This run uses the IHP SG13G2 PDK with a modified .lib file. The gates' delay, capacitance and power values were changed, so the results differ from those of the original IHP SG13G2. The other PDK files (.lef, .gds, wire RC) are unchanged.

### src/rtl/alu_sched_if.sv
// Bundles the two request channels, the ALU pin group and the tagged response
// channel of alu_sched. The slave modport is the scheduler; master is its environment.
interface alu_sched_if #(
  parameter int WIDTH = 32
);
  logic             req0_valid;
  logic             req0_ready;
  logic [WIDTH-1:0] req0_A;
  logic [WIDTH-1:0] req0_B;
  logic [3:0]       req0_sel;
  logic             req0_Cin;

  logic             req1_valid;
  logic             req1_ready;
  logic [WIDTH-1:0] req1_A;
  logic [WIDTH-1:0] req1_B;
  logic [3:0]       req1_sel;
  logic             req1_Cin;

  logic [WIDTH-1:0] alu_A;
  logic [WIDTH-1:0] alu_B;
  logic [3:0]       alu_sel;
  logic             alu_Cin;
  logic [WIDTH-1:0] alu_Y;
  logic             alu_Cout;
  logic             alu_Negative;
  logic             alu_Zero;
  logic             alu_Overflow;

  logic             resp_valid;
  logic             resp_ready;
  logic             resp_id;
  logic [WIDTH-1:0] resp_Y;
  logic             resp_Cout;
  logic             resp_Negative;
  logic             resp_Zero;
  logic             resp_Overflow;
  logic             resp_err;

  modport slave (
    input  req0_valid, req0_A, req0_B, req0_sel, req0_Cin,
    output req0_ready,
    input  req1_valid, req1_A, req1_B, req1_sel, req1_Cin,
    output req1_ready,
    output alu_A, alu_B, alu_sel, alu_Cin,
    input  alu_Y, alu_Cout, alu_Negative, alu_Zero, alu_Overflow,
    output resp_valid, resp_id, resp_Y, resp_Cout, resp_Negative, resp_Zero,
           resp_Overflow, resp_err,
    input  resp_ready
  );

  modport master (
    output req0_valid, req0_A, req0_B, req0_sel, req0_Cin,
    input  req0_ready,
    output req1_valid, req1_A, req1_B, req1_sel, req1_Cin,
    input  req1_ready,
    input  alu_A, alu_B, alu_sel, alu_Cin,
    output alu_Y, alu_Cout, alu_Negative, alu_Zero, alu_Overflow,
    input  resp_valid, resp_id, resp_Y, resp_Cout, resp_Negative, resp_Zero,
           resp_Overflow, resp_err,
    output resp_ready
  );
endinterface

### src/rtl/alu_sched.sv
// Shares one combinational ALU between two requesters: arbitrate, execute one cycle, respond.
// Define ALU_SCHED_RR_EN for round-robin contention; otherwise req0 has fixed priority.
module alu_sched #(
  parameter int WIDTH = 32
) (
  input  logic       clk,
  input  logic       rst_n,
  alu_sched_if.slave bus
);
  typedef enum logic [1:0] {IDLE, EXEC, RESP} state_t;

  state_t           state_reg, state_next;
  logic [WIDTH-1:0] a_reg, b_reg, y_reg;
  logic [3:0]       sel_reg;
  logic             cin_reg, id_reg;
  logic             cout_reg, neg_reg, zero_reg, ovf_reg, err_reg;
  logic             grant0, grant1, accept, illegal;
`ifdef ALU_SCHED_RR_EN
  logic             last_grant_reg;
`endif

  assign illegal = (sel_reg > 4'd5);
  assign accept  = grant0 | grant1;

  always_comb begin
    state_next = state_reg;
    grant0     = 1'b0;
    grant1     = 1'b0;
    case (state_reg)
      IDLE: begin
        if (bus.req0_valid && bus.req1_valid) begin
`ifdef ALU_SCHED_RR_EN
          grant0 = last_grant_reg;
          grant1 = ~last_grant_reg;
`else
          grant0 = 1'b1;
`endif
        end else begin
          grant0 = bus.req0_valid;
          grant1 = bus.req1_valid;
        end
        if (grant0 || grant1) state_next = EXEC;
      end
      EXEC:    state_next = RESP;
      RESP:    if (bus.resp_ready) state_next = IDLE;
      default: state_next = IDLE;
    endcase
  end

  always_ff @(posedge clk or negedge rst_n) begin
    if (!rst_n) state_reg <= IDLE;
    else        state_reg <= state_next;
  end

  // Operands are only latched on a handshake, so the ALU pins stay quiet otherwise.
  always_ff @(posedge clk or negedge rst_n) begin
    if (!rst_n) begin
      a_reg   <= '0;
      b_reg   <= '0;
      sel_reg <= '0;
      cin_reg <= 1'b0;
      id_reg  <= 1'b0;
    end else if (accept) begin
      a_reg   <= grant1 ? bus.req1_A   : bus.req0_A;
      b_reg   <= grant1 ? bus.req1_B   : bus.req0_B;
      sel_reg <= grant1 ? bus.req1_sel : bus.req0_sel;
      cin_reg <= grant1 ? bus.req1_Cin : bus.req0_Cin;
      id_reg  <= grant1;
    end
  end

  always_ff @(posedge clk or negedge rst_n) begin
    if (!rst_n) begin
      y_reg    <= '0;
      cout_reg <= 1'b0;
      neg_reg  <= 1'b0;
      zero_reg <= 1'b0;
      ovf_reg  <= 1'b0;
      err_reg  <= 1'b0;
    end else if (state_reg == EXEC) begin
      if (illegal) begin
        y_reg    <= '0;
        cout_reg <= 1'b0;
        neg_reg  <= 1'b0;
        zero_reg <= 1'b0;
        ovf_reg  <= 1'b0;
        err_reg  <= 1'b1;
      end else begin
        y_reg    <= bus.alu_Y;
        cout_reg <= bus.alu_Cout;
        neg_reg  <= bus.alu_Negative;
        zero_reg <= bus.alu_Zero;
        ovf_reg  <= bus.alu_Overflow;
        err_reg  <= 1'b0;
      end
    end
  end

`ifdef ALU_SCHED_RR_EN
  // Starts at 1 so req0 wins the first contention after reset.
  always_ff @(posedge clk or negedge rst_n) begin
    if (!rst_n)      last_grant_reg <= 1'b1;
    else if (accept) last_grant_reg <= grant1;
  end
`endif

  assign bus.req0_ready    = grant0;
  assign bus.req1_ready    = grant1;
  assign bus.alu_A         = a_reg;
  assign bus.alu_B         = b_reg;
  assign bus.alu_sel       = sel_reg;
  assign bus.alu_Cin       = cin_reg;
  assign bus.resp_valid    = (state_reg == RESP);
  assign bus.resp_id       = id_reg;
  assign bus.resp_Y        = y_reg;
  assign bus.resp_Cout     = cout_reg;
  assign bus.resp_Negative = neg_reg;
  assign bus.resp_Zero     = zero_reg;
  assign bus.resp_Overflow = ovf_reg;
  assign bus.resp_err      = err_reg;
endmodule

### src/flat_wrapper.sv
// flat-port wrapper written by rule: the top's interface ports become plain ports
module alu_sched_flat 
#(
  parameter int WIDTH = 32
)
  (clk, rst_n, bus_req0_valid, bus_req0_A, bus_req0_B, bus_req0_sel, bus_req0_Cin, bus_req0_ready, bus_req1_valid, bus_req1_A, bus_req1_B, bus_req1_sel, bus_req1_Cin, bus_req1_ready, bus_alu_A, bus_alu_B, bus_alu_sel, bus_alu_Cin, bus_alu_Y, bus_alu_Cout, bus_alu_Negative, bus_alu_Zero, bus_alu_Overflow, bus_resp_valid, bus_resp_id, bus_resp_Y, bus_resp_Cout, bus_resp_Negative, bus_resp_Zero, bus_resp_Overflow, bus_resp_err, bus_resp_ready);
  alu_sched_if #(.WIDTH(WIDTH)) bus_i ();
  input  logic clk;
  input  logic rst_n;
  input wire logic [$bits(bus_i.req0_valid)-1:0] bus_req0_valid;
  input wire logic [$bits(bus_i.req0_A)-1:0] bus_req0_A;
  input wire logic [$bits(bus_i.req0_B)-1:0] bus_req0_B;
  input wire logic [$bits(bus_i.req0_sel)-1:0] bus_req0_sel;
  input wire logic [$bits(bus_i.req0_Cin)-1:0] bus_req0_Cin;
  output wire logic [$bits(bus_i.req0_ready)-1:0] bus_req0_ready;
  input wire logic [$bits(bus_i.req1_valid)-1:0] bus_req1_valid;
  input wire logic [$bits(bus_i.req1_A)-1:0] bus_req1_A;
  input wire logic [$bits(bus_i.req1_B)-1:0] bus_req1_B;
  input wire logic [$bits(bus_i.req1_sel)-1:0] bus_req1_sel;
  input wire logic [$bits(bus_i.req1_Cin)-1:0] bus_req1_Cin;
  output wire logic [$bits(bus_i.req1_ready)-1:0] bus_req1_ready;
  output wire logic [$bits(bus_i.alu_A)-1:0] bus_alu_A;
  output wire logic [$bits(bus_i.alu_B)-1:0] bus_alu_B;
  output wire logic [$bits(bus_i.alu_sel)-1:0] bus_alu_sel;
  output wire logic [$bits(bus_i.alu_Cin)-1:0] bus_alu_Cin;
  input wire logic [$bits(bus_i.alu_Y)-1:0] bus_alu_Y;
  input wire logic [$bits(bus_i.alu_Cout)-1:0] bus_alu_Cout;
  input wire logic [$bits(bus_i.alu_Negative)-1:0] bus_alu_Negative;
  input wire logic [$bits(bus_i.alu_Zero)-1:0] bus_alu_Zero;
  input wire logic [$bits(bus_i.alu_Overflow)-1:0] bus_alu_Overflow;
  output wire logic [$bits(bus_i.resp_valid)-1:0] bus_resp_valid;
  output wire logic [$bits(bus_i.resp_id)-1:0] bus_resp_id;
  output wire logic [$bits(bus_i.resp_Y)-1:0] bus_resp_Y;
  output wire logic [$bits(bus_i.resp_Cout)-1:0] bus_resp_Cout;
  output wire logic [$bits(bus_i.resp_Negative)-1:0] bus_resp_Negative;
  output wire logic [$bits(bus_i.resp_Zero)-1:0] bus_resp_Zero;
  output wire logic [$bits(bus_i.resp_Overflow)-1:0] bus_resp_Overflow;
  output wire logic [$bits(bus_i.resp_err)-1:0] bus_resp_err;
  input wire logic [$bits(bus_i.resp_ready)-1:0] bus_resp_ready;
  assign bus_i.req0_valid = bus_req0_valid;
  assign bus_i.req0_A = bus_req0_A;
  assign bus_i.req0_B = bus_req0_B;
  assign bus_i.req0_sel = bus_req0_sel;
  assign bus_i.req0_Cin = bus_req0_Cin;
  assign bus_req0_ready = bus_i.req0_ready;
  assign bus_i.req1_valid = bus_req1_valid;
  assign bus_i.req1_A = bus_req1_A;
  assign bus_i.req1_B = bus_req1_B;
  assign bus_i.req1_sel = bus_req1_sel;
  assign bus_i.req1_Cin = bus_req1_Cin;
  assign bus_req1_ready = bus_i.req1_ready;
  assign bus_alu_A = bus_i.alu_A;
  assign bus_alu_B = bus_i.alu_B;
  assign bus_alu_sel = bus_i.alu_sel;
  assign bus_alu_Cin = bus_i.alu_Cin;
  assign bus_i.alu_Y = bus_alu_Y;
  assign bus_i.alu_Cout = bus_alu_Cout;
  assign bus_i.alu_Negative = bus_alu_Negative;
  assign bus_i.alu_Zero = bus_alu_Zero;
  assign bus_i.alu_Overflow = bus_alu_Overflow;
  assign bus_resp_valid = bus_i.resp_valid;
  assign bus_resp_id = bus_i.resp_id;
  assign bus_resp_Y = bus_i.resp_Y;
  assign bus_resp_Cout = bus_i.resp_Cout;
  assign bus_resp_Negative = bus_i.resp_Negative;
  assign bus_resp_Zero = bus_i.resp_Zero;
  assign bus_resp_Overflow = bus_i.resp_Overflow;
  assign bus_resp_err = bus_i.resp_err;
  assign bus_i.resp_ready = bus_resp_ready;
  alu_sched #(.WIDTH(WIDTH)) u_core (.clk(clk), .rst_n(rst_n), .bus(bus_i));
endmodule
### config.mk
export PLATFORM = ihp-sg13g2
export DESIGN_NAME = alu_sched_flat
export DESIGN_NICKNAME = d
export VERILOG_FILES = /design/src/rtl/alu_sched_if.sv /design/src/rtl/alu_sched.sv /design/src/flat_wrapper.sv
export SDC_FILE = /design/constraint.sdc
export NUM_CORES = 1
export LEC_CHECK = 0
export ABC_CLOCK_PERIOD_IN_PS = 1800
export BUFFER_PORTS_ARGS = -buffer_cell sg13g2_buf_2
export CORE_MARGIN = 25
export CORE_UTILIZATION = 50
export CTS_BUF_LIST = sg13g2_buf_4 sg13g2_buf_8
export CTS_CLUSTER_SIZE = 4
export DETAILED_ROUTE_END_ITERATION = 8
export LIB_FILES = /design/modified/sg13g2_stdcell_typ_1p20V_25C.lib
export PLACE_DENSITY_LB_ADDON = 0.08
export SYNTH_ARGS = -nofsm -noshare
export SYNTH_HDL_FRONTEND = slang
export SYNTH_SLANG_ARGS = --single-unit
### constraint.sdc
create_clock -name clk -period 1.8 [get_ports clk]
set_input_delay 0.36 -clock clk [delete_from_list [all_inputs] [get_ports clk]]
set_output_delay 0.36 -clock clk [all_outputs]
set_load 0.005 [all_outputs]
### ihp-sg13g2_excerpts/config.mk
# Some lines of ihp-sg13g2/config.mk
# The design's config.mk overrides what is set with ?=.
export DONT_USE_CELLS += \
sg13g2_lgcp_1 \
sg13g2_sighold \
sg13g2_slgcp_1 \
sg13g2_dfrbp_2
export MIN_ROUTING_LAYER    ?= Metal2
export MAX_ROUTING_LAYER    ?= Metal5
### ihp-sg13g2_excerpts/tech.lef
# Some lines of ihp-sg13g2/lef/sg13g2_tech.lef
LAYER Metal1
  TYPE ROUTING ;
  DIRECTION HORIZONTAL ;
  PITCH 0.42 ;
  WIDTH 0.16 ;
END Metal1
LAYER Metal2
  TYPE ROUTING ;
  DIRECTION VERTICAL ;
  PITCH 0.48 ;
  WIDTH 0.20 ;
END Metal2
LAYER Metal3
  TYPE ROUTING ;
  DIRECTION HORIZONTAL ;
  PITCH 0.42 ;
  WIDTH 0.20 ;
END Metal3
LAYER Metal4
  TYPE ROUTING ;
  DIRECTION VERTICAL ;
  PITCH 0.48 ;
  WIDTH 0.20 ;
END Metal4
LAYER Metal5
  TYPE ROUTING ;
  DIRECTION HORIZONTAL ;
  PITCH 0.42 ;
  WIDTH 0.20 ;
END Metal5
# Some lines of ihp-sg13g2/lef/sg13g2_stdcell.lef
SITE CoreSite
  CLASS CORE ;
  SIZE 0.48 BY 3.78 ;
END CoreSite
### ihp-sg13g2_excerpts/setRC.tcl
# Some lines of ihp-sg13g2/setRC.tcl
# kohm/um and pF/um, for estimates until the routed wires are extracted.
set_layer_rc -layer Metal2 -resistance 2.53519E-03 -capacitance 1.69121E-04
set_layer_rc -layer Metal3 -resistance 1.54329E-03 -capacitance 1.82832E-04
set_layer_rc -layer Metal4 -resistance 6.31424E-04 -capacitance 1.66454E-04
set_layer_rc -layer Metal5 -resistance 6.84051E-04 -capacitance 8.57431E-05
set_wire_rc -signal -resistance 2.07259E-03 -capacitance 1.73072E-04
set_wire_rc -clock -resistance 2.48603E-03 -capacitance 1.44812E-04
### ihp-sg13g2_excerpts/modified/cells.lib
/* modified .lib (not the original values) */
/* Excerpt of the modified library that the flow read. It holds, for a selection of cell families,
   the type with the most total area after synthesis of run 1. It also covers part of the worst
   setup path after layout of run 1. Delay tables are given for some arcs of that path, cut to the
   rows and columns near its slews and loads. Further tables are examples, with their first few
   index points only. Other cells, attributes and tables are omitted. */
/* /design/modified/sg13g2_stdcell_typ_1p20V_25C.lib (modified) */
library (sg13g2_stdcell_typ_1p20V_25C) {
  delay_model : table_lookup;
  capacitive_load_unit (1,pf);
  leakage_power_unit : "1pW";
  time_unit : "1ns";
  voltage_unit : "1V";
  nom_voltage : 1.2;
  power_lut_template (POWER_7x7ds1) {
    variable_1 : input_transition_time;
    variable_2 : total_output_net_capacitance;
  }
  lu_table_template (TIMING_DELAY_7x7ds1) {
    variable_1 : input_net_transition;
    variable_2 : total_output_net_capacitance;
  }
  power_lut_template (passive_POWER_7x1ds1) {
    variable_1 : input_transition_time;
  }
  cell (sg13g2_a21oi_1) {
    area : 9.072;
    cell_leakage_power : 97.3055;
    pin (Y) {
      direction : "output";
      function : "!((A1*A2)+B1)";
      timing () {
        related_pin : "A1";
        timing_sense : negative_unate;
        timing_type : combinational;
        cell_rise (TIMING_DELAY_7x7ds1) {
          index_1 ("0.0186, 0.0966, 0.174");
          index_2 ("0.001, 0.0234, 0.039");
          values ( \
            "0.0511321, 0.194786, 0.292922", \
            "0.0791861, 0.230167, 0.328765", \
            "0.0945429, 0.259913, 0.359765" \
          );
        }
      }
    }
    pin (A1) {
      direction : "input";
      capacitance : 0.00247141;
      rise_capacitance : 0.00244845;
      fall_capacitance : 0.00249437;
    }
    pin (A2) {
      direction : "input";
      capacitance : 0.00250058;
      rise_capacitance : 0.00253857;
      fall_capacitance : 0.00246259;
    }
    pin (B1) {
      direction : "input";
      capacitance : 0.0023602;
      rise_capacitance : 0.00241802;
      fall_capacitance : 0.00230239;
    }
  }
  cell (sg13g2_and2_1) {
    area : 9.072;
    cell_leakage_power : 185.774;
    pin (X) {
      direction : "output";
      function : "(A*B)";
      timing () {
        related_pin : "A";
        timing_sense : positive_unate;
        timing_type : combinational;
        cell_rise (TIMING_DELAY_7x7ds1) {
          index_1 ("0.0186, 0.0966, 0.174");
          index_2 ("0.001, 0.0234");
          values ( \
            "0.078894, 0.160748", \
            "0.1172, 0.200212", \
            "0.142337, 0.226332" \
          );
        }
      }
    }
    pin (A) {
      direction : "input";
      capacitance : 0.00190692;
      rise_capacitance : 0.00190828;
      fall_capacitance : 0.00190556;
    }
    pin (B) {
      direction : "input";
      capacitance : 0.00190209;
      rise_capacitance : 0.00194212;
      fall_capacitance : 0.00186206;
    }
  }
  cell (sg13g2_buf_2) {
    area : 9.072;
    cell_leakage_power : 246.901;
    pin (X) {
      direction : "output";
      function : "A";
      timing () {
        related_pin : "A";
        timing_sense : positive_unate;
        timing_type : combinational;
        cell_fall (TIMING_DELAY_7x7ds1) {
          index_1 ("0.0186, 0.0966, 0.174");
          index_2 ("0.001, 0.0468, 0.078");
          values ( \
            "0.109886, 0.220622, 0.283871", \
            "0.175192, 0.288268, 0.35167", \
            "0.218128, 0.334633, 0.398309" \
          );
        }
      }
    }
    pin (A) {
      direction : "input";
      capacitance : 0.00204302;
      rise_capacitance : 0.00207714;
      fall_capacitance : 0.00200891;
    }
  }
  cell (sg13g2_dfrbpq_1) {
    area : 48.9888;
    cell_leakage_power : 500.306;
    pin (Q) {
      direction : "output";
      function : "IQ";
    }
    pin (CLK) {
      direction : "input";
      capacitance : 0.00265889;
      rise_capacitance : 0.00285058;
      fall_capacitance : 0.00243526;
      internal_power () {
        rise_power (passive_POWER_7x1ds1) {
          index_1 ("0.0186, 0.0966");
          values ( \
            "0.0107154, 0.0103407" \
          );
        }
      }
    }
    pin (D) {
      direction : "input";
      capacitance : 0.00136284;
      rise_capacitance : 0.00135315;
      fall_capacitance : 0.00137253;
    }
    pin (RESET_B) {
      direction : "input";
      capacitance : 0.00488319;
      rise_capacitance : 0.00489273;
      fall_capacitance : 0.00487524;
    }
    ff (IQ,IQN) {
      clear : "RESET_B'";
      clocked_on : "CLK";
      next_state : "D";
    }
  }
  cell (sg13g2_dfrbpq_2) {
    area : 50.8032;
    pin (Q) {
      direction : "output";
      function : "IQ";
      timing () {
        related_pin : "CLK";
        timing_sense : non_unate;
        timing_type : rising_edge;
        cell_fall (TIMING_DELAY_7x7ds1) {
          index_1 ("0.0186, 0.0966");
          index_2 ("0.001, 0.0468");
          values ( \
            "0.266874, 0.36667", \
            "0.326997, 0.426678" \
          );
        }
      }
    }
    pin (CLK) {
      direction : "input";
      capacitance : 0.0026679;
      rise_capacitance : 0.00285991;
      fall_capacitance : 0.00244388;
    }
    pin (D) {
      direction : "input";
      capacitance : 0.00136635;
      rise_capacitance : 0.0013568;
      fall_capacitance : 0.00137591;
    }
    pin (RESET_B) {
      direction : "input";
      capacitance : 0.00492549;
      rise_capacitance : 0.00493544;
      fall_capacitance : 0.00491721;
    }
    ff (IQ,IQN) {
      clear : "RESET_B'";
      clocked_on : "CLK";
      next_state : "D";
    }
  }
  cell (sg13g2_inv_1) {
    area : 5.4432;
    cell_leakage_power : 70.5636;
    pin (Y) {
      direction : "output";
      function : "!(A)";
      timing () {
        related_pin : "A";
        timing_sense : negative_unate;
        timing_type : combinational;
        cell_rise (TIMING_DELAY_7x7ds1) {
          index_1 ("0.0186, 0.0966, 0.174");
          index_2 ("0.001, 0.0234");
          values ( \
            "0.0333148, 0.137533", \
            "0.0645301, 0.206354", \
            "0.0801241, 0.260869" \
          );
        }
      }
    }
    pin (A) {
      direction : "input";
      capacitance : 0.0029248;
      rise_capacitance : 0.00297758;
      fall_capacitance : 0.00287202;
    }
  }
  cell (sg13g2_nand3_1) {
    area : 9.072;
    cell_leakage_power : 73.2352;
    pin (Y) {
      direction : "output";
      function : "!(A*B*C)";
      timing () {
        related_pin : "A";
        timing_sense : negative_unate;
        timing_type : combinational;
        cell_rise (TIMING_DELAY_7x7ds1) {
          index_1 ("0.0186, 0.0966, 0.174");
          index_2 ("0.001, 0.0234, 0.039");
          values ( \
            "0.0307423, 0.107265, 0.159151", \
            "0.059153, 0.158842, 0.212396", \
            "0.073251, 0.199828, 0.259554" \
          );
        }
      }
      internal_power () {
        related_pin : "C";
        rise_power (POWER_7x7ds1) {
          index_1 ("0.0186, 0.0966, 0.174");
          index_2 ("0.001, 0.0234, 0.039");
          values ( \
            "0.0020024, 0.00201255, 0.00197882", \
            "0.00182163, 0.0019217, 0.00191677", \
            "0.00187262, 0.00187368, 0.00190075" \
          );
        }
      }
    }
    pin (A) {
      direction : "input";
      capacitance : 0.0025054;
      rise_capacitance : 0.00253669;
      fall_capacitance : 0.00247411;
    }
    pin (B) {
      direction : "input";
      capacitance : 0.00261826;
      rise_capacitance : 0.00270997;
      fall_capacitance : 0.00252654;
    }
    pin (C) {
      direction : "input";
      capacitance : 0.00259188;
      rise_capacitance : 0.00269722;
      fall_capacitance : 0.00248654;
    }
  }
  cell (sg13g2_nor3_1) {
    area : 9.072;
    cell_leakage_power : 77.969;
    pin (Y) {
      direction : "output";
      function : "!(A+B+C)";
      timing () {
        related_pin : "B";
        timing_sense : negative_unate;
        timing_type : combinational;
        cell_rise (TIMING_DELAY_7x7ds1) {
          index_1 ("0.0186, 0.0966, 0.174");
          index_2 ("0.001, 0.0234");
          values ( \
            "0.0855946, 0.324198", \
            "0.115779, 0.358673", \
            "0.134908, 0.39016" \
          );
        }
      }
    }
    pin (A) {
      direction : "input";
      capacitance : 0.00310131;
      rise_capacitance : 0.00305923;
      fall_capacitance : 0.00314337;
    }
    pin (B) {
      direction : "input";
      capacitance : 0.00311293;
      rise_capacitance : 0.00310303;
      fall_capacitance : 0.00312284;
    }
    pin (C) {
      direction : "input";
      capacitance : 0.00298572;
      rise_capacitance : 0.00306547;
      fall_capacitance : 0.00290598;
    }
  }
  cell (sg13g2_o21ai_1) {
    area : 9.072;
    cell_leakage_power : 170.964;
    pin (Y) {
      direction : "output";
      function : "!((A1+A2)*B1)";
      timing () {
        related_pin : "A1";
        timing_sense : negative_unate;
        timing_type : combinational;
        cell_fall (TIMING_DELAY_7x7ds1) {
          index_1 ("0.0186, 0.0966, 0.174, 0.3294");
          index_2 ("0.001, 0.0234, 0.039");
          values ( \
            "0.0556112, 0.169661, 0.247315", \
            "0.0878546, 0.211866, 0.290082", \
            "0.107863, 0.247558, 0.328864", \
            "0.133764, 0.305459, 0.395941" \
          );
        }
      }
      internal_power () {
        related_pin : "B1";
        rise_power (POWER_7x7ds1) {
          index_1 ("0.0186, 0.0966");
          index_2 ("0.001, 0.0234");
          values ( \
            "0.0021922, 0.00285698", \
            "0.00199367, 0.00255146" \
          );
        }
      }
    }
    pin (A1) {
      direction : "input";
      capacitance : 0.00279839;
      rise_capacitance : 0.00287527;
      fall_capacitance : 0.0027215;
    }
    pin (A2) {
      direction : "input";
      capacitance : 0.0027727;
      rise_capacitance : 0.00292786;
      fall_capacitance : 0.00261754;
    }
    pin (B1) {
      direction : "input";
      capacitance : 0.00266399;
      rise_capacitance : 0.00273868;
      fall_capacitance : 0.0025893;
    }
  }
  cell (sg13g2_or2_1) {
    area : 9.072;
    cell_leakage_power : 105.703;
    pin (X) {
      direction : "output";
      function : "(A+B)";
    }
    pin (A) {
      direction : "input";
      capacitance : 0.00180219;
      rise_capacitance : 0.00179529;
      fall_capacitance : 0.00180908;
    }
    pin (B) {
      direction : "input";
      capacitance : 0.0016769;
      rise_capacitance : 0.00171474;
      fall_capacitance : 0.00163905;
    }
  }
  cell (sg13g2_or2_2) {
    area : 10.8864;
    pin (X) {
      direction : "output";
      function : "(A+B)";
      timing () {
        related_pin : "B";
        timing_sense : positive_unate;
        timing_type : combinational;
        cell_fall (TIMING_DELAY_7x7ds1) {
          index_1 ("0.0186, 0.0966, 0.174");
          index_2 ("0.001, 0.0468, 0.078");
          values ( \
            "0.231881, 0.391349, 0.467535", \
            "0.301575, 0.461541, 0.538356", \
            "0.358325, 0.521164, 0.598476" \
          );
        }
      }
    }
    pin (A) {
      direction : "input";
      capacitance : 0.00179295;
      rise_capacitance : 0.00178439;
      fall_capacitance : 0.00180151;
    }
    pin (B) {
      direction : "input";
      capacitance : 0.00166705;
      rise_capacitance : 0.0017053;
      fall_capacitance : 0.00162879;
    }
  }
}
The following results are with the modified .lib, not the original.
After elaboration in Yosys (flattened, before gate mapping) --
Index checks and enable logic that the tools add are counted.
Word-level totals: input port bits 179, flip-flop bits (word level) 109
Operators by class: muxes and demuxes 19, magnitude comparators 1, eq/ne operators 4, reduce and logical (&&, ||, !) cells 4, bitwise logic cells 1
Operator list (count):
- $mux 32 | 3
- $mux 1 | 12
- $pmux 2 s3 | 1
- $gt 4x3->1 const B | 1
- $mux 2 | 2
- $mux 4 | 1
- $ne 2x1->1 const B | 2
- $eq 2x1->1 const B | 1
- $eq 2x2->1 const B | 1
- $logic_not 2->1 | 1
- $reduce_and 2->1 | 1
- $logic_and 1x1->1 | 1
- $logic_or 1x1->1 | 1
- $or 1x1->1 | 1

Depth between registers and ports, before layout --
Gate-level depths: netlist of run 1.
depth in word-level cells 6, mapped depth 6, mapped depth without buffers 3

Worst setup path after synthesis of run 1 --
No wires, ideal clock.
kind register to output, start point register u_core.state_reg[0], end point output bus_req1_ready, data arrival time 1105 ps, buffers on the path 3, required time 1440 ps, cell stages (with the launch flop) 6, setup slack 335 ps, cells stage by stage dfrbpq_1 -> or2_1 -> buf_4 -> buf_16 -> buf_8 -> nor2_1
Between the ends: cells in the longest elaborated chain, start to end 2
Ends and longest elaborated chain:
- start, declared | line alu_sched.sv:12 | state_t state_reg, state_next;
- start signal, assigned | line alu_sched.sv:52 | else state_reg <= state_next;
- $logic_not 2->1 | line alu_sched.sv:29 | case (state_reg)
- $mux 1 | line alu_sched.sv:29
- end, declared | line flat_wrapper.sv:21 | output wire logic [$bits(bus_i.req1_ready)-1:0] bus_req1_ready;
No other way between the ends.

Worst setup path after layout of run 1 --
start point register u_core.state_reg[1], end point register u_core.b_reg[12] (netlist: u_core.bus.alu_B[12])
Between the ends: cells in the longest elaborated chain, start to end 3, elaborated cells on any way between the ends 5, those cells by class mux (3); bitwise (1); reduce/logical (1)
Ends and longest elaborated chain:
- $logic_not 2->1 * | line alu_sched.sv:29
- $mux 1 | line alu_sched.sv:29
- $mux 32 or $or 1x1->1 (tied branches) | line alu_sched.sv:65, alu_sched.sv:23
- end signal, assigned | line alu_sched.sv:65 | b_reg <= grant1 ? bus.req1_B : bus.req0_B;
- end, declared | line alu_sched.sv:13 | logic [WIDTH-1:0] a_reg, b_reg, y_reg;
Every way passes the cells marked *; elsewhere a longest branch is shown, timed or not. A chain may end at the register's enable or synchronous reset.

Use of the excerpt's cells after synthesis of run 1 --
Cells by type:
- dfrbpq_1 | count 109, area of all instances 5339.8 um^2
- o21ai_1 | count 164, area of all instances 1487.8 um^2
- nand3_1 | count 89, area of all instances 807.4 um^2
- nor3_1 | count 59, area of all instances 535.2 um^2
- buf_2 | count 36, area of all instances 326.6 um^2
- inv_1 | count 36, area of all instances 196.0 um^2
- a21oi_1 | count 2, area of all instances 18.1 um^2
- and2_1 | count 2, area of all instances 18.1 um^2
- or2_1 | count 2, area of all instances 18.1 um^2
- types not in the excerpt (8) | count 135, area of all instances 1467.8 um^2
- all cells | count 634, area of all instances 10215.1 um^2

Worst setup path after layout of run 1, arc by arc --
Extracted parasitics: loads include the wires, and delays are computed at the effective capacitance, not at the whole load.
Launch: kind register to register, launch clock arrival 0.4193 ns
Arc by arc:
- dfrbpq_2 | timing arc CLK -> Q, edges rise -> fall, wire delay to the input 0.0000 ns, input slew 0.0662 ns, load capacitance 0.0147 pF, arc delay 0.3333 ns
- or2_2 | timing arc B -> X, edges fall -> fall, wire delay to the input 0.0001 ns, input slew 0.0568 ns, load capacitance 0.0234 pF, arc delay 0.3439 ns
- buf_1 | timing arc A -> X, edges fall -> fall, wire delay to the input 0.0005 ns, input slew 0.1266 ns, load capacitance 0.0078 pF, arc delay 0.1991 ns
- buf_8 | timing arc A -> X, edges fall -> fall, wire delay to the input 0.0001 ns, input slew 0.0651 ns, load capacitance 0.0215 pF, arc delay 0.1664 ns
- buf_2 | timing arc A -> X, edges fall -> fall, wire delay to the input 0.0004 ns, input slew 0.0447 ns, load capacitance 0.0278 pF, arc delay 0.1966 ns
- buf_2 | timing arc A -> X, edges fall -> fall, wire delay to the input 0.0004 ns, input slew 0.0982 ns, load capacitance 0.0213 pF, arc delay 0.2261 ns
- nor3_1 | timing arc B -> Y, edges fall -> rise, wire delay to the input 0.0002 ns, input slew 0.0828 ns, load capacitance 0.0035 pF, arc delay 0.1377 ns
- o21ai_1 | timing arc A1 -> Y, edges rise -> fall, wire delay to the input 0.0000 ns, input slew 0.1207 ns, load capacitance 0.0032 pF, arc delay 0.1068 ns
At the end point: data arrival time 2.1309 ns, required time 2.0248 ns, setup slack -0.1061 ns

The following results are with the modified .lib, not the original.
==> results of run 1 <==
-- per-stage QoR --
step           hold WS [ps]  power (W)  TNS [ps]  area [um^2]
6_report                209     0.0104     -1030        14000
5_1_grt                 171     0.0109     -4580        14000
4_1_cts                 176    0.00992      -418        13600
3_5_place_dp            416    0.00824     -4100        13000
3_3_place_gp            409    0.00813      -168        13000
2_1_floorplan           408    0.00688         0        10200
-- cells by family (layout without fill, tap and decap cells) --
family | Yosys count | count (layout) | share of synthesized area, %
AND/OR/NAND/NOR | 260 | 260 | 22.3
AO/OA/AOI/OAI | 166 | 166 | 14.7
flip-flops | 109 | 109 | 52.3
buffers and inverters | 99 | 486 | 10.6
-- per-layer routing --
layer / global-route usage (%) / wire (um) / vias to the layer above
Metal5: 0 / 0 / -
Metal4: 0.352 / 1080 / 0
Metal3: 17.2 / 14000 / 169
Metal2: 25.9 / 15900 / 2666
Metal1: - / - / 3023
-- cell usage in the layout (no fill, tap or decap), types with 32 or more instances in the layout --
cell type and n:
buf_1 68, buf_2 338, buf_8 32, dfrbpq_1 107, inv_1 39, nand2_1 37
nand2b_1 64, nand3_1 89, nor3_1 52, o21ai_1 164
-- tightest hold or removal path: cells and delay by family --
kind | cells | cell delay, ps
buf+inv | 2 | 150
compound gates | 1 | 70
-- power by group --
group / total, W / internal (W) / switching, W
clock network: 0.00139 / 0.000867 / 0.000522
logic: 0.00402 / 0.00230 / 0.00172
registers: 0.00495 / 0.00459 / 0.000353
-- worst paths after layout --
check / endpoint / slack (ps) / startpoint / cells past startpoint
worst max-delay path: u_core.bus.alu_B[12] / -110 / u_core.state_reg[1] / 7
worst min-delay path: u_core.bus.resp_Y[18] / 210 / bus_alu_Y[18] / 3
worst max register to register: u_core.bus.alu_B[12] / -110 / u_core.state_reg[1] / 7
worst min register to register: u_core.bus.resp_Y[5] / 440 / u_core.bus.resp_Y[5] / 2
max in group asynchronous: u_core.bus.alu_B[12] / 520 / rst_n / 3
min in group asynchronous: u_core.bus.alu_A[21] / 680 / rst_n / 2
-- cells in the mapped netlist --
library cell	instances
nand3_1	89
a21oi_1	2
nand2_1	37
o21ai_1	164
buf_8	10
buf_4	2
or2_1	2
nand2b_1	64
inv_1	36
nor3_1	59
dfrbpq_1	109
buf_16	5
buf_2	36
nor2_1	5
and2_1	2
buf_1	10
nor2b_1	2
-- cell type report --
class                      count  area share (%)
clock inverter                 3           0.117
timing repair buffer         430            29.8
sequential                   109            38.3
clock buffer                  17            2.87
inverter                      36            1.40
multi-input combinational    426            27.5
-- repair_timing --
action,4_1_cts,5_1_grt
setup buffers,5,2
endpoints found under the setup margin,40,65
pin swaps,2,3
gates resized for setup,30,43
hold buffers,0,0
==> impl_results.md, run 1 <==
* CP delay by family, top: buffers and inverters
* Failing checks: max-fanout violations, negative setup slack
* CTS root buffer: buf_8
* Initial detailed-routing violation count at 450
* Pins over their fanout limit at 1
* Antenna Nets Post-Route at 0
* CTS Buf Count at 17
* Tap cells at 0
* # IOs at 289
* Max incr delay on CP at between 300 and 400 ps
* Synth area leader: dfrbpq_1
* Post-Route Utilization at 70.3%
* Placeable Area at ~0.020 mm^2
* Syn_nets at ~810
* Largest net degree at the start of global routing at 17
* CP arrival at 2130 ps
* Crit Path Category: reg2reg
* First-pass DRT Iterations at 5
* Initial antenna violation count at 0
* Synth top area cells: dfrbpq_1, o21ai_1, nand3_1
* Reg area at 0.00534 mm^2
* DRC viols at 0
* Slew HR at 86.0%
* Area of the multi-input gates at 0.00384 mm^2
* CTS clock-pin slew for the worst setup and hold paths at 70 ps
* CP bufs+invs at 4
* Min cycle time layout at 1910 ps
* Yosys reg bits at 109
* Wire per inst at ~30 um
* Post-synthesis instance total at between 600 and 700
* Sequential cell area fraction in the yosys report at 52.3%
* LEAKAGE at 651 nW
* Vias in the first global route at 5,987
* CTS tree: done
* Final Hold Fails at 0
* H-tree depth at 4
* Final Cycle Share at 106%
* Layout cell share with drive strength beyond 1 at 38.2%
* RSZ-0062 raised after global routing: true
* CP max stage cell: or2_2
* P&R area growth vs syn at 36.7%
* Fin nets at approximately 1,200
* Max Cap Viol at 0
* Worst-path maximum fanout at 7
* Chip width at 193 um
* Setup clock skew after layout at 7.62 ps
* Tightest Pin Transition at between 300 and 400 ps
* Placed Cells incl. Taps at 995
* Most frequent CP cell: buf_2
* Cell Area, Synth at 0.0102 mm^2
* First-pass GRT wire length at 43,400 um
* Syn. warnings at 1
* Routed wire length at between 30,000 and 40,000 um
* Initial core utilization at 51.4%
* Vias post-DR at 5,858
* Distinct cells, synth at 17
* Placed wire-length estimate at roughly 26,000 um
* Non-Filler Instances at 1,021
* Die area at 0.0372 mm^2
* Status: complete, but fails checks
* Setup violations, final at 24
* Peak supply drop at about 15 mV
* Critical Path RT at 2020 ps
* Inserted Diodes at 0
* # fillers at between 900 and 1,000
* Slew Viols, Final at 0
* Setup ws final at -106 ps
* GRT Resource Usage Total at 10.6%
* Total clock sinks at 109
* Vias/cell at 5.74
* Crit-path cells: or2_2, buf_1, buf_8, buf_2, buf_2, nor3_1, o21ai_1
* Worst-Skew Late Latency at 420 ps
* Gp weighted congestion at 0.608
* Die Y at 193 um
* Mapped Avg Cell Area at 16.1 um^2
* Max frequency at 525 MHz
* Worst setup SP type: flip-flop
* I/O Buffers at 288
* PwrDens at 742 mW/mm^2
* CP endpoint kind: flip-flop
* Row cnt at 37
* Place WS at -214 ps
* Yosys top cell area share at 52.3%
* Hold WC Path Type: in2reg
* Remaining global-route overflow at 0
* CTS Buffer Depth at 2
Note: power is estimated with default switching activity, not from simulation.
==> run 2: changes to the inputs <==
- SETUP_SLACK_MARGIN: unset -> 0.1
The following results are with the modified .lib, not the original.
==> impl_results.md, run 2 (same netlist as run 1, synthesis figures left out) <==
* Tightest Pin Transition at 468 ps (+118 ps)
* P&R area growth vs syn at 44.4%
* Placed Cells incl. Taps at 995 (unchanged)
* Grt peak-use layer: Metal2
* Critical Path RT at 1440 ps (-580 ps)
* Fin nets at 1,206 (+0.58%)
* CTS Buf Count at 17 (unchanged)
* Sequential share of power at 43.6% (-4.1 points)
* PwrDens at 771 mW/mm^2 (+4.0%)
* Total clock sinks at 109 (unchanged)
* Routed wire length at 32,100 um (+3.6%)
* CP max stage cell: or2_1
* Setup ws final at -98.6 ps (+7.50 ps)
* Initial detailed-routing violation count at 429 (-4.7%)
* Reg2Reg Setup Slack at -50 ps (+60 ps)
* Initial core utilization at 51.4% (unchanged)
* Min cycle time layout at 1900 ps (-7.50 ps)
* Reg area at 0.00534 mm^2 (unchanged)
* Hold WC Path Type: in2reg
* CTS clock-pin slew for the worst setup and hold paths at 60 ps (about the same)
* Most common cell after layout, fill and taps aside: buf_2
* First-pass GRT wire length at 43,600 um (+0.43%)
* CTS Buffer Depth at 2 (unchanged)
* Setup violations, final at 17 (-29%)
* CTS root buffer: buf_8
* Place WS at -214 ps (unchanged)
* Power Total at 0.0114 W (+9.8%)
* Psw at 0.00280 W (+7.7%)
* Failing checks: max-fanout violations, negative setup slack
* Hold slack at 203 ps (-5.83 ps)
* CP endpoint kind: output port
* Slew HR at 81.3% (-4.7 points)
* RSZ-0062 raised after global routing: true
* Max frequency at 527 MHz (+0.40%)
* Placed wire-length estimate at 26,300 um (unchanged)
* Slew Viols, Final at 0 (unchanged)
* Peak supply drop at 20.7 mV (+34%)
* Status: complete, but fails checks
* Hold endpoint: u_core.bus.resp_Y[18]
* Row cnt at 37 (unchanged)
* Max Cap Viol at 0 (unchanged)
* Layout cell share with drive strength beyond 1 at 41.5% (+3.3 points)
* Routing usage on Metal4 at 0.352% (unchanged)
* Chip width at 193 um (unchanged)
* Placeable Area at 0.0199 mm^2 (unchanged)
* Inserted Diodes at 0 (unchanged)
* CP arrival at 1540 ps (-590 ps)
* Comb power frac at 44.1% (+5.3 points)
* # fillers at 897 (-8.1%)
* CTS tree: done
* DRC viols at 0 (unchanged)
* Metal2 GRT Util at 26.1% (+0.19 points)
* Reg2reg path depth at 7 (unchanged)
* Pins over their fanout limit at 1 (unchanged)
* Post-Route Utilization at 74.2% (+3.9 points)
* Worst r2r src: u_core.state_reg[0]
* Hold-critical path depth at 3 (unchanged)
* Wire per inst at 31.2 um (+2.9%)
* Die Y at 193 um (unchanged)
* Vias post-DR at 6,061 (+3.5%)
* Die area at 0.0372 mm^2 (unchanged)
* Clk pwr share at 12.3% (-1.1 points)
* Vias/cell at 5.90 (+2.8%)
* Tap cells at 0 (unchanged)
* First-pass DRT Iterations at 6 (+1)
* # IOs at 289 (unchanged)
* Vias in the first global route at 5,987 (unchanged)
* Worst Min Path Start: bus_alu_Y[18]
* GRT Resource Usage Total at 10.7% (+0.056 points)
* Worst-path maximum fanout at 4 (-3)
* Max incr delay on CP at 340 ps (about the same)
* Crit-path cells: or2_1, buf_8, nor2_2, buf_2
* Worst setup SP type: flip-flop
* Initial antenna violation count at 0 (unchanged)
* Worst-Skew Late Latency at 420 ps (about the same)
* Gp weighted congestion at 0.608 (unchanged)
* Largest net degree at the start of global routing at 17 (unchanged)
* Final Hold Fails at 0 (unchanged)
* GRT Metal3 Usage at 17.3% (+0.047 points)
* Crit Path Category: reg2out
* I/O Buffers at 288 (unchanged)
* Remaining global-route overflow at 0 (unchanged)
* Antenna Nets Post-Route at 0 (unchanged)
* Most frequent cells in the layout: buf_2, o21ai_1, dfrbpq_1, nand3_1, buf_1
* H-tree depth at 4 (unchanged)
* Non-Filler Instances at 1,028 (+0.69%)
* Sw Share at 24.6% (-0.48 points)
* Setup clock skew after layout at 9.24 ps (+1.62 ps)
* Area of the multi-input gates at 0.00404 mm^2 (+5.0%)
* Internal power at 0.00857 W (+10%)
* Final Cycle Share at 105% (-0.42 points)
* FF-to-FF End: u_core.bus.alu_B[31]
* LEAKAGE at 610 nW (-6.4%)
## run 2: power by group through the flow
stage | clock (W) | sequential [W] | combinational [W]
after floorplan | 0 | 0.00495 | 0.00193
after global placement | 0 | 0.00497 | 0.00316
after detailed placement | 0 | 0.00500 | 0.00324
after CTS | 0.00142 | 0.00495 | 0.00364
after global routing | 0.00151 | 0.00503 | 0.00537
final | 0.00140 | 0.00495 | 0.00502
## run 2: worst max-delay path by stage
| stage | depth (start not counted) | startpoint | slack [ps] | end |
|---|---|---|---|---|
| 3_5_place_dp | 6 | u_core.state_reg[0] | -210 | u_core.bus.alu_A[13] |
| 2_1_floorplan | 5 | u_core.state_reg[0] | 340 | bus_req1_ready |
| 6_report | 4 | u_core.state_reg[0] | -100 | bus_req1_ready |
| 4_1_cts | 4 | u_core.state_reg[1] | -60 | bus_req1_ready |
| 5_1_grt | 4 | u_core.state_reg[0] | -220 | bus_req1_ready |
| 3_3_place_gp | 6 | bus_req1_valid | -30 | u_core.bus.alu_B[11] |
## run 2: critical path, delay by kind of cell, from the launching register on
family | cells | cell delay [ps]
AND/OR/NAND/NOR | 2 | 400
flip-flops | 1 | 320
buffers and inverters | 2 | 400
## run 2: layer usage
metal   vias up  wire length (um)
Metal5        -                19
Metal4        4              1060
Metal3      217             14300
Metal2     2797             16700
Metal1     3043                 -
## run 2: cell type report
class	count	share of cell area [%]
Sequential cell	109	36.2
Timing Repair Buffer	437	32.2
Inverter	36	1.33
Multi-Input combinational cell	426	27.4
Clock buffer	17	2.72
Clock inverter	3	0.111
## run 2: timing repair
| item | CTS | global route |
|---|---|---|
| endpoints found under the hold margin | 0 | 0 |
| endpoints found under the setup margin | 59 | 89 |
| pin swaps | 2 | 60 |
| setup buffers | 6 | 8 |
| hold buffers | 0 | 0 |
| resized for setup | 41 | 103 |
## run 2: per-stage QoR
| step | TNS (ps) | cell area, um^2 |
|---|---|---|
| 3_3_place_gp | -168 | 13000 |
| 4_1_cts | -117 | 13700 |
| 6_report | -399 | 14700 |
| 2_1_floorplan | 0 | 10200 |
| 3_5_place_dp | -4100 | 13000 |
| 5_1_grt | -5480 | 14700 |
